<file path="config.mk">
export PLATFORM = ihp-sg13g2
export DESIGN_NAME = motor_step_scheduler
export DESIGN_NICKNAME = d
export VERILOG_FILES = /design/src/rtl/motor_sched_pkg.sv /design/src/rtl/motor_step_scheduler_pick.sv /design/src/rtl/motor_step_scheduler.sv
export SDC_FILE = /design/constraint.sdc
export NUM_CORES = 1
export LEC_CHECK = 0
export BUFFER_PORTS_ARGS = -buffer_cell sg13g2_buf_2
export CAP_MARGIN = 0
export CORE_MARGIN = 35
export CORE_UTILIZATION = 48
export DETAILED_ROUTE_END_ITERATION = 10
export GPL_TIMING_DRIVEN = 0
export PLACE_DENSITY = 0.76
export SLEW_MARGIN = 20
export SYNTH_ARGS = -nofsm -noshare
export SYNTH_HDL_FRONTEND = slang
export SYNTH_SLANG_ARGS = --single-unit
</file>
<file path="constraint.sdc">
create_clock -name clk -period 3.4 [get_ports clk]
set_input_delay 0.51 -clock clk [delete_from_list [all_inputs] [get_ports clk]]
set_output_delay 0.51 -clock clk [all_outputs]
set_load 0.005 [all_outputs]
</file>
<file path="src/rtl/motor_sched_pkg.sv">
// Shared constants, FSM state type and BCD conversion for the motor step scheduler.
package motor_sched_pkg;

  localparam int NUM_MOTORS = 6;
  localparam int POS_W = 10;
  localparam logic [2:0] NO_MOTOR = 3'b111;

  typedef enum logic [1:0] {
    IDLE,
    SELECT,
    STEP,
    WAIT
  } state_t;

  // Three BCD digits (tens, units, tenths) to a 0-999 step count.
  function automatic logic [POS_W-1:0] bcd3_to_bin(input logic [3:0] d0,
                                                   input logic [3:0] d1,
                                                   input logic [3:0] d2);
    logic [POS_W-1:0] r;
    r = ({6'd0, d0} * 10'd100) + ({6'd0, d1} * 10'd10) + {6'd0, d2};
    return r;
  endfunction

endpackage

</file>
<file path="src/rtl/motor_step_scheduler_pick.sv">
// Combinational round-robin picker: first pending motor after ptr, wrapping 5 -> 0.
module motor_rr_pick
  import motor_sched_pkg::*;
(
  input  logic [NUM_MOTORS-1:0] pending,
  input  logic [2:0]            ptr,
  output logic [2:0]            grant,
  output logic                  found
);

  logic [2:0]            cand [NUM_MOTORS];
  logic [NUM_MOTORS-1:0] hit;

  genvar gi;
  generate
    for (gi = 0; gi < NUM_MOTORS; gi++) begin : g_cand
      logic [3:0] sum;
      assign sum      = {1'b0, ptr} + 4'(gi + 1);
      assign cand[gi] = (sum >= 4'(NUM_MOTORS)) ? 3'(sum - 4'(NUM_MOTORS)) : sum[2:0];
      assign hit[gi]  = pending[cand[gi]];
    end
  endgenerate

  // Lowest offset with a pending motor wins (scan from the far end so it overwrites last).
  always_comb begin
    grant = NO_MOTOR;
    found = 1'b0;
    for (int k = NUM_MOTORS - 1; k >= 0; k--) begin
      if (hit[k]) begin
        grant = cand[k];
        found = 1'b1;
      end
    end
  end

endmodule

</file>
<file path="src/rtl/motor_step_scheduler.sv">
// Six-motor step scheduler: BCD setpoint intake, target/position tables and a
// shared step generator granted to pending motors in round-robin bursts.
// Optional soft travel limit clamping enabled by defining MOTOR_SCHED_LIMIT_EN.
module motor_step_scheduler
  import motor_sched_pkg::*;
#(
  parameter int STEP_DIV = 8,
  parameter int BURST    = 4,
  parameter int LIMIT    = 900
) (
  input  logic              clk,
  input  logic              rst,
  input  logic              cmd_valid,
  input  logic [2:0]        cmd_motor,
  input  logic [3:0]        cmd_d0,
  input  logic [3:0]        cmd_d1,
  input  logic [3:0]        cmd_d2,
  output logic              cmd_err,
  output logic              cmd_clamped,
  input  logic [2:0]        rd_motor,
  output logic [POS_W-1:0]  rd_pos,
  output logic [NUM_MOTORS-1:0] step,
  output logic              dir,
  output logic              busy,
  output logic [2:0]        active_motor,
  output logic              arrive
);

  localparam int WAIT_W  = $clog2(STEP_DIV);
  localparam int BURST_W = $clog2(BURST + 1);
  localparam logic [WAIT_W-1:0]  WAIT_LOAD = WAIT_W'(STEP_DIV - 2);
  localparam logic [BURST_W-1:0] BURST_MAX = BURST_W'(BURST);

  if (STEP_DIV < 2 || BURST < 1 || LIMIT < 0 || LIMIT > 999) begin : g_param_check
    $error("motor_step_scheduler: illegal parameter value");
  end

  logic [POS_W-1:0]      target_reg [NUM_MOTORS];
  logic [POS_W-1:0]      pos_reg    [NUM_MOTORS];
  logic [NUM_MOTORS-1:0] pending;

  state_t               state_reg, state_next;
  logic [2:0]           rr_reg, active_reg;
  logic [BURST_W-1:0]   burst_reg;
  logic [WAIT_W-1:0]    wait_reg;
  logic                 arrive_reg, cmd_err_reg, cmd_clamped_reg;
  logic [POS_W-1:0]     rd_pos_reg;

  logic [2:0]           pick_grant;
  logic                 pick_found;
  logic [POS_W-1:0]     act_pos, act_tgt, act_pos_next;
  logic                 act_pending, act_up, fire, keep_going;
  logic                 cmd_bad;
  logic [POS_W-1:0]     cmd_value, cmd_store;

  // ---------------- command decode ----------------
  assign cmd_bad   = (cmd_motor > 3'd5) || (cmd_d0 > 4'd9) || (cmd_d1 > 4'd9) || (cmd_d2 > 4'd9);
  assign cmd_value = bcd3_to_bin(cmd_d0, cmd_d1, cmd_d2);

`ifdef MOTOR_SCHED_LIMIT_EN
  localparam logic [POS_W-1:0] LIMIT_STEPS = POS_W'(LIMIT);
  logic cmd_over;
  assign cmd_over  = cmd_value > LIMIT_STEPS;
  assign cmd_store = cmd_over ? LIMIT_STEPS : cmd_value;

  // Clamp notification, suppressed when the command is rejected outright.
  always_ff @(posedge clk) begin
    if (rst) cmd_clamped_reg <= 1'b0;
    else     cmd_clamped_reg <= cmd_valid && !cmd_bad && cmd_over;
  end
`else
  assign cmd_store = cmd_value;

  // No clamping in this build; the flag never rises.
  always_ff @(posedge clk) begin
    cmd_clamped_reg <= 1'b0;
  end
`endif

  // Rejection pulse one cycle after the offending commit.
  always_ff @(posedge clk) begin
    if (rst) cmd_err_reg <= 1'b0;
    else     cmd_err_reg <= cmd_valid && cmd_bad;
  end

  // ---------------- active-motor view ----------------
  assign act_pos      = (active_reg < 3'd6) ? pos_reg[active_reg]    : '0;
  assign act_tgt      = (active_reg < 3'd6) ? target_reg[active_reg] : '0;
  assign act_pending  = act_pos != act_tgt;
  assign act_up       = act_tgt > act_pos;
  assign act_pos_next = act_up ? act_pos + 10'd1 : act_pos - 10'd1;
  assign fire         = (state_reg == STEP) && act_pending;
  assign keep_going   = (burst_reg < BURST_MAX) && act_pending;

  // ---------------- per-motor tables ----------------
  genvar gi;
  generate
    for (gi = 0; gi < NUM_MOTORS; gi++) begin : g_motor
      assign pending[gi] = pos_reg[gi] != target_reg[gi];
      assign step[gi]    = fire && (active_reg == 3'(gi));

      // Target written by commits; position moves one step toward target when fired.
      always_ff @(posedge clk) begin
        if (rst) begin
          target_reg[gi] <= '0;
          pos_reg[gi]    <= '0;
        end else begin
          if (cmd_valid && !cmd_bad && (cmd_motor == 3'(gi))) target_reg[gi] <= cmd_store;
          if (fire && (active_reg == 3'(gi))) pos_reg[gi] <= act_pos_next;
        end
      end
    end
  endgenerate

  motor_rr_pick u_pick (
    .pending (pending),
    .ptr     (rr_reg),
    .grant   (pick_grant),
    .found   (pick_found)
  );

  // State register.
  always_ff @(posedge clk) begin
    if (rst) state_reg <= IDLE;
    else     state_reg <= state_next;
  end

  // Next-state logic.
  always_comb begin
    state_next = state_reg;
    case (state_reg)
      IDLE:    if (|pending) state_next = SELECT;
      SELECT:  state_next = pick_found ? STEP : IDLE;
      STEP:    state_next = act_pending ? WAIT : IDLE;
      WAIT:    if (wait_reg == '0) state_next = keep_going ? STEP : IDLE;
      default: state_next = IDLE;
    endcase
  end

  // Grant, burst count, step-period timer and arrival pulse.
  always_ff @(posedge clk) begin
    if (rst) begin
      rr_reg     <= 3'd5;
      active_reg <= NO_MOTOR;
      burst_reg  <= '0;
      wait_reg   <= '0;
      arrive_reg <= 1'b0;
    end else begin
      arrive_reg <= 1'b0;
      case (state_reg)
        SELECT: begin
          if (pick_found) begin
            active_reg <= pick_grant;
            rr_reg     <= pick_grant;
            burst_reg  <= '0;
          end
        end
        STEP: begin
          if (act_pending) begin
            burst_reg  <= burst_reg + 1'b1;
            wait_reg   <= WAIT_LOAD;
            arrive_reg <= act_pos_next == act_tgt;
          end else begin
            active_reg <= NO_MOTOR;
          end
        end
        WAIT: begin
          if (wait_reg != '0) wait_reg <= wait_reg - 1'b1;
          else if (!keep_going) active_reg <= NO_MOTOR;
        end
        default: ;
      endcase
    end
  end

  // Registered position readback.
  always_ff @(posedge clk) begin
    if (rst)                  rd_pos_reg <= '0;
    else if (rd_motor < 3'd6) rd_pos_reg <= pos_reg[rd_motor];
    else                      rd_pos_reg <= '0;
  end

  assign dir          = fire && act_up;
  assign busy         = state_reg != IDLE;
  assign active_motor = active_reg;
  assign arrive       = arrive_reg;
  assign cmd_err      = cmd_err_reg;
  assign cmd_clamped  = cmd_clamped_reg;
  assign rd_pos       = rd_pos_reg;

endmodule

</file>
=== Word-level counts from Yosys, hierarchy flattened ===
Memories as Yosys holds them, arrays and structs flattened. A register that Yosys moved wholly into a read port is not among the register bits.
Cells that the tools add are included.

* Flip-flop bits (word level): 16
* Latch bits: 0
* Memory bits (writable): 120
* Bits in read-only memories: 0
* Word-level logic and storage cells: 235
* Memories: 2

{| class="wikitable"
|+ Memory list
! name !! depth !! width !! read ports !! clocked after Yosys merged registers in !! wr ports !! line !! text
|-
| pos_reg || 6 || 10 || 8 || 2 || 6 || motor_step_scheduler.sv:39 || <nowiki>logic [POS_W-1:0] pos_reg [NUM_MOTORS];</nowiki>
|-
| target_reg || 6 || 10 || 7 || 1 || 6 || motor_step_scheduler.sv:38 || <nowiki>logic [POS_W-1:0] target_reg [NUM_MOTORS];</nowiki>
|}

* Add/subtract/negate cells: 18
* Multipliers: 2
* Divide/modulo/power cells: 0
* $lt $le $gt $ge: 20
* Equal/unequal tests: 29
* Shift operators: 0
* Mux-type cells: 104
* Bitwise operators: 15
* Reductions and logical operators: 38

{| class="wikitable"
|+ Operator list
! cell !! count
|-
| $mux 10 || 15
|-
| $mux 3 || 24
|-
| $ne 10x10->1 || 7
|-
| $mux 1 || 50
|-
| $ge 4x3->1 const B || 6
|-
| $lt 3x4->1 const B || 6
|-
| $bmux 1 s3 || 6
|-
| $sub 3x3->3 const B || 6
|-
| $logic_and 1x1->1 || 17
|-
| $ne 2x2->1 const B || 8
|-
| $add 3x3->4 const B || 3
|-
| $eq 3x2->1 const B || 4
|-
| $eq 3x3->1 const B || 4
|-
| $gt 4x4->1 const B || 3
|-
| $or 1x1->1 || 12
|-
| $pmux 3 s2 || 2
|-
| $add 10x1->10 const B || 1
|-
| $add 10x4->10 || 1
|-
| $add 10x8->10 || 1
|-
| $eq 10x10->1 || 1
|-
| $gt 10x10->1 || 1
|-
| $mux 2 || 5
|-
| $sub 10x1->10 const B || 1
|-
| $logic_not 3->1 || 3
|-
| 25 further kinds || 39
|}

=== Logic depth before layout (Yosys ltp) ===
Gate-level depths: netlist (run 1).

* Depth in word-level cells: 15
* Depth in mapped cells: 19
* Gate-level depth less buffers: 13

=== By module ===
From an unflattened synthesis (run 1), not the netlist that was laid out.

* Cells, all modules: 1290
* Area, all modules: 20014.8 sq um

{| class="wikitable"
|+ Modules (own cells, without submodules)
! module !! instances !! cells each !! area each (sq um) !! sequential area each (sq um)
|-
| motor_step_scheduler || 1 || 1161 || 18518.4 || 7299.3
|-
| motor_rr_pick || 1 || 129 || 1496.4 || 0.0
|}

=== Least setup slack after synthesis (run 1) ===
No wires, ideal clock.

* Path type: register -> output
* Start: register (tool-made name)
* End: output step[3]
* Arrival: 1.774 ns
* Required time: 2.890 ns
* Path slack: 1.116 ns
* Cell stages (with the launch flop): 17
* Buffers on the path: 6
* Cell sequence: dfrbpq_1 > buf_8 > buf_16 > buf_4 > mux2_1 > a221oi_1 > xor2_1 > nand2_1 > o21ai_1 > nand2_1 > nand3b_1 > buf_2 > nor2_1 > nand3_1 > buf_2 > inv_1 > buf_4

{| class="wikitable"
|+ RTL lines
! element !! line !! text
|-
| end, declared || motor_step_scheduler.sv:22 || <nowiki>output logic [NUM_MOTORS-1:0] step,</nowiki>
|}

==> results of run 1 <==
## cell usage after synthesis (5+ instances only)
master	count
buf_4	10
buf_8	7
buf_2	15
mux2_1	120
xor2_1	60
and2_1	25
nand3_1	37
nor2_1	98
buf_1	63
nor3_1	25
dfrbpq_1	149
nand2b_1	18
nor4_1	13
a21o_1	9
a221oi_1	13
inv_1	31
and4_1	5
mux4_1	14
and3_1	5
a22oi_1	46
or2_1	10
nor2b_1	57
xnor2_1	50
nand2_1	190
nand4_1	13
a21oi_1	97
o21ai_1	95
## cell type report
cell class,count,area [sq um],share of cell area (%)
inverters,31,172,0.713
clock inverters,11,59.9,0.248
plain buffers,95,1030,4.26
flip-flops and latches,149,7300,30.2
clock buffers,49,1500,6.22
tie cells,150,1090,4.50
repair buffers,191,1860,7.70
multi-input cells,1012,11200,46.2
## metal layers
metal	global-route usage, %	up-vias
Metal5	0	-
Metal4	1.49	33
Metal3	14.7	712
Metal2	21.0	5043
Metal1	-	5214
## worst max-delay path: cells and delay by family, from the launching register on
family                 cells  cell delay [ns]
AND/OR/NAND/NOR            4             0.50
buffers and inverters     18             1.54
XOR/XNOR                   1             0.11
multiplexers               1             0.20
AO/OA/AOI/OAI              6             0.61
flip-flops                 1             0.21
## metrics by stage
stage	instance area [sq um]	TNS (ns)	setup WS [ns]
floorplan	20700	0	1.12
global placement	21000	0	0.332
detailed placement	21600	-6.50	-0.545
CTS	23600	0	0.00715
global route	24200	-0.206	-0.0323
finish	24200	0	0.0984
## how the worst max path moves through the flow
| stage | start | endpoint | slack [ns] | depth (start not counted) |
|---|---|---|---|---|
| 2_1_floorplan | register | step[3] | 1.12 | 16 |
| 3_3_place_gp | register | step[1] | 0.33 | 17 |
| 3_5_place_dp | register | step[2] | -0.55 | 21 |
| 4_1_cts | register | dir | 0.007 | 25 |
| 5_1_grt | register | step[5] | -0.03 | 20 |
| 6_report | register | arrive$_SDFF_PP0_ | 0.1 | 30 |
## cells in the final DEF (no fill, tap or decap), drive strengths merged
master  instances
xnor2          50
xor2           60
nand3          37
dfrbpq        149
a22oi          46
a221oi         13
o21ai          95
nand2b         18
nand4          13
mux2          121
nor2b          58
nand2         190
nor2          100
tielo           1
a21oi          98
a21o            9
nor3           27
and2           26
tiehi         149
and3            5
or3             1
nand3b          1
buf           335
nor4           15
and4            5
inv            42
or2            10
mux4           14
## where the power goes
part	internal, mW	switching [mW]
Combinational	0.377	0.526
Sequential	2.41	0.0147
Clock	1.41	0.646
Total	4.19	1.19
## logic make-up after synthesis
group,after synthesis,share of synthesized area (%)
AO/OA/AOI/OAI,261,13.1
XOR/XNOR,110,8.15
buffers and inverters,128,5.94
flip-flops,149,37.3
multiplexers,135,13.9
other,2,0.0741
AND/OR/NAND/NOR,506,21.5
## timing repair
action	in CTS	in global routing
setup buffers	45	34
pin swaps	19	25
hold buffers	0	0
endpoints found under the setup margin	49	62
resized for setup	40	47
==> results by group, run 1 <==
Layout
  • Fin util: 61.0%
  • Area Overhead vs Synth: 23.5%
  • Non-filler cells, final: around 1700
  • Fill count: roughly 2000
  • Antenna Cells: 0
  • Share of layout cells above drive strength 1: 10.9%
  • Nets: 1700

Power and ir drop
  • Pleak: 1120 nW
  • Peak supply drop: 3.56 mV
  • Power consumption: roughly 5.4 mW
  • Power Density: 222 mW/mm^2

Clock network
  • Clock Root Buffer: buf_8
  • Clock sink count: between 100 and 150
  • H-tree depth: 5
  • Worst-path clk slew: 0.03 ns
  • Clk Latency, worst-skew pair: roughly 0.4 ns
  • CTS Buf Count: 49
  • Clock Tree Buf Depth: 3
  • CTS tree: built

Critical path
  • Element type at the critical path end: register
  • Startpoint Class: register
  • R2R Setup Slk: 0.1 ns
  • Crit Path Max Fanout: 8
  • Critical-path top delay cell: dfrbpq_2
  • WP data arrival: 3.54 ns
  • Data required time at the worst endpoint: approximately 3.6 ns
  • Max incr delay on CP: 0.21 ns
  • CP most frequent cell: buf_1
  • Cells on worst reg2reg path: 30
  • Reg2reg end: arrive$_SDFF_PP0_
  • Critical path class: register to register

Floorplan
  • Initial Utilization: 49.4%
  • Tap cells: 0
  • Die H: 272 um
  • # rows: 52
  • Die area: 0.0740 sq mm
  • Core area: roughly 0.040 sq mm
  • Die width: 272 um
  • I/O pin count: 45

STA
  • Final Hold Vio Count: 0
  • Final Setup Violations: 0
  • Worst-Margin Slew: 0.427 ns
  • Max-fanout violation count: 1
  • Final worst path period share: a little under 100%
  • Slew headroom: 83.0%
  • Slew Viols, Final: 0
  • Minimum clock period: 3.30 ns
  • Worst hold slack: 0.317 ns
  • F_max: about 300 MHz
  • Layout Skew: 0.0281 ns

Detailed routing
  • Routed WL per cell: 31.1 um
  • DR top layer: Metal5
  • Initial drt markers: 1015
  • Post-route ant nets: 0
  • Routed length on Metal3: 23.1 mm
  • Final wirelength: 52.6 mm
  • Routed via count: 11000
  • Average vias per placed instance: about 6.5
  • WL Metal2: 23.4 mm
  • First-pass DRT Iterations: 5
  • Metal4 wire length: 5.85 mm
  • DR DRC count: 0

Synth
  • Post-synth top area cell: dfrbpq_1
  • Post-synth cell types: 39
  • Synth Area per Inst: 15.2 sq um
  • Synth Instances: 1291
  • Synth warnings: 5
  • Dominant cells by area after synthesis: dfrbpq_1 (37%), mux2_1 (11%), nand2_1 (7.0%)
  • Synth top area share: between 30% and 40%
  • Post-synthesis sequential area ratio: 37.3%
  • Mapped cell area: between 0.015 and 0.02 sq mm
  • Main synth FF type: dfrbpq_1
  • Register bit total from synthesis: 149

GRT
  • Initial antenna violation count: 0
  • Vias in the first global route: 10500
  • Pin count of the biggest net entering global routing: 17
  • Grt ovf: 0
  • Overall routing resource usage: 9.11%
  • First-pass GRT wire length: 76.7 mm

Outcome
  • Failing checks: fanout limit
  • Status: finished, violations left

Run
  • Max-cap violations: 0

Hold path
  • Hold crit path type: primary input to register
  • Worst hold stages: 2
  • Hold Startpoint: cmd_valid
  • Worst hold endpoint: cmd_err$_SDFF_PP0_

Placed design
  • RePlAce Congestion: 0.577
  • Final HPWL DP: approximately 40 mm
  • DP Cell Count: 1553
  • Port Buffers: 39
Power figures use the tool's default switching activity.
==> run 2: changes to the inputs <==
RECOVER_POWER = 50   (was default)
==> run 2 against run 1 <==
Compared with the run above: the flow still finishes with violations (fanout limit); global-route usage unchanged; worst hold slack better by 0.0016 ns; critical path depth unchanged; via count up 0.15%; non-clock buffer count unchanged; sequential share of layout area about the same; worst setup slack worse by 0.019 ns; routed wire length about the same; sequential cell count unchanged; die area unchanged; critical path type unchanged.
==> results by group, run 2 (synthesis gave the netlist of run 1 again) <==
STA
  • Final worst path period share: 97.7%
  • Final worst slack: 0.0793 ns
  • Slew headroom: 82.7%
  • Final Hold Vio Count: 0
  • Final Setup Violations: 0
  • Slew Viols, Final: 0
  • Layout Skew: 0.0294 ns
  • Minimum clock period: 3.32 ns
  • F_max: 301 MHz
  • Max-fanout violation count: 1
  • Worst-Margin Slew: 0.433 ns

Floorplan
  • Tap cells: 0
  • Die H: between 200 and 300 um
  • Die width: ~270 um
  • # rows: between 50 and 60
  • Initial Utilization: 49.4%
  • I/O pin count: 45
  • Die area: 0.0740 sq mm
  • Core area: 0.0396 sq mm

Clock network
  • Clock Tree Buf Depth: 3
  • Clock sink count: 149
  • CTS tree: built
  • CTS Buf Count: between 40 and 50
  • Clk Latency, worst-skew pair: 0.39 ns
  • Clock Root Buffer: buf_8
  • H-tree depth: 5
  • Worst-path clk slew: 0.03 ns
  • Post-cts hold buffer count: 0

Critical path
  • Critical path class: register to register
  • Crit Path Max Fanout: 8
  • WP data arrival: 3.56 ns
  • Startpoint Class: register
  • Critical-path top delay cell: dfrbpq_2
  • Max incr delay on CP: 0.21 ns
  • Element type at the critical path end: register
  • CP most frequent cell: buf_1
  • Data required time at the worst endpoint: 3.64 ns

GRT
  • Initial antenna violation count: 0
  • First-pass GRT wire length: 76.7 mm
  • Vias in the first global route: 10500
  • Overall routing resource usage: 9.11%
  • Grt ovf: 0
  • Pin count of the biggest net entering global routing: 17

Power and ir drop
  • Peak supply drop: around 3.6 mV
  • Sw frac: 22.1%
  • Gate power share: 16.8%
  • Clock share of power: 38.2%
  • Internal Power: 4.19 mW
  • Flop pwr share: 45.1%
  • P_sw: 1.19 mW
  • Power Density: between 200 and 250 mW/mm^2
  • Pleak: 1120 nW
  • Power consumption: 5.38 mW

Hold path
  • Hold crit path type: primary input to register

Detailed routing
  • Final wirelength: 52.6 mm
  • Average vias per placed instance: 6.53
  • Initial drt markers: 890
  • Routed WL per cell: between 30 and 40 um
  • Routed via count: 11000
  • First-pass DRT Iterations: 4
  • Post-route ant nets: 0
  • DR DRC count: 0

Placed design
  • Dpl ws: -0.545 ns
  • Dpl cell area: approximately 0.022 sq mm
  • RePlAce Congestion: 0.577
  • Port Buffers: 39
  • Final HPWL DP: 40.9 mm

Layout
  • Nets: 1700
  • Fin util: 61.0%
  • Commonest non-fill, non-tap cell in the layout: buf_1
  • Antenna Cells: 0
  • Final instance area: 0.0242 sq mm
  • Area Overhead vs Synth: 23.4%
  • Most frequent cells in the layout: buf_1 (198), nand2_1 (184), tiehi (149)
  • Share of layout cells above drive strength 1: 9.83%

Run
  • Max-cap violations: 0

Outcome
  • Status: finished, violations left
  • Failing checks: fanout limit
==> run 2: changes by cell type in the layout (fill, tap and decap cells not counted) <==
cell	change
buf_1	+18
buf_2	-18
==> run 2: final timing paths <==
path / from / end / slack, ns / depth (start not counted)
worst max-delay path: register / arrive$_SDFF_PP0_ / 0.08 / 30
worst min-delay path: cmd_valid / cmd_err$_SDFF_PP0_ / 0.32 / 2
worst max register to register: register / arrive$_SDFF_PP0_ / 0.08 / 30
worst min register to register: target_reg[4][3]$_SDFFCE_PN0P_ / target_reg[4][3]$_SDFFCE_PN0P_ / 0.33 / 2
==> run 2: stage by stage <==
step / instances / hold WS, ns / TNS [ns]
final: 1688 / 0.318 / 0
after global routing: 1688 / 0.316 / -0.206
after CTS: 1657 / 0.297 / 0
after detailed placement: 1553 / 0.324 / -6.50
after global placement: 1478 / 0.312 / 0
after floorplan: 1439 / 0.287 / 0
==> run 2: metal layers <==
metal | vias to the layer above | track usage [%] | wire length, um
Metal4 | 26 | 1.49 | 5550
Metal3 | 674 | 14.7 | 23100
Metal2 | 5106 | 21.0 | 23700
Metal1 | 5213 | - | -
Metal5 | - | 0 | 188
==> run 2: worst max-delay path: cells and delay by family, from the launching register on <==
family	cells	cell delay, ns
mux	1	0.20
compound gates	6	0.62
xor+xnor	1	0.12
simple gates	4	0.50
buf+inv	18	1.55
flops	1	0.21
==> run 2: power by group through the flow <==
stage | clock network [mW] | logic [mW] | registers [mW]
5_1_grt | 2.15 | 0.971 | 2.43
3_5_place_dp | 0 | 0.826 | 2.44
6_report | 2.05 | 0.902 | 2.43
2_1_floorplan | 0 | 0.589 | 2.44
4_1_cts | 2.05 | 0.848 | 2.42
3_3_place_gp | 0 | 0.775 | 2.44
==> run 2: what timing repair did <==
action / in CTS / in global routing
setup buffers: 45 / 34
resized for setup: 40 / 47
endpoints found under the setup margin: 49 / 62
pin swaps: 19 / 25
==> run 2: cell type report <==
class / count / area, sq um
buffer: 95 / 1030
clock inverter: 11 / 59.9
timing repair buffer: 191 / 1830
inverter: 31 / 172
multi-input combinational: 1012 / 11200
clock buffer: 49 / 1500
tie: 150 / 1090
sequential: 149 / 7300
fill: 2050 / 15500
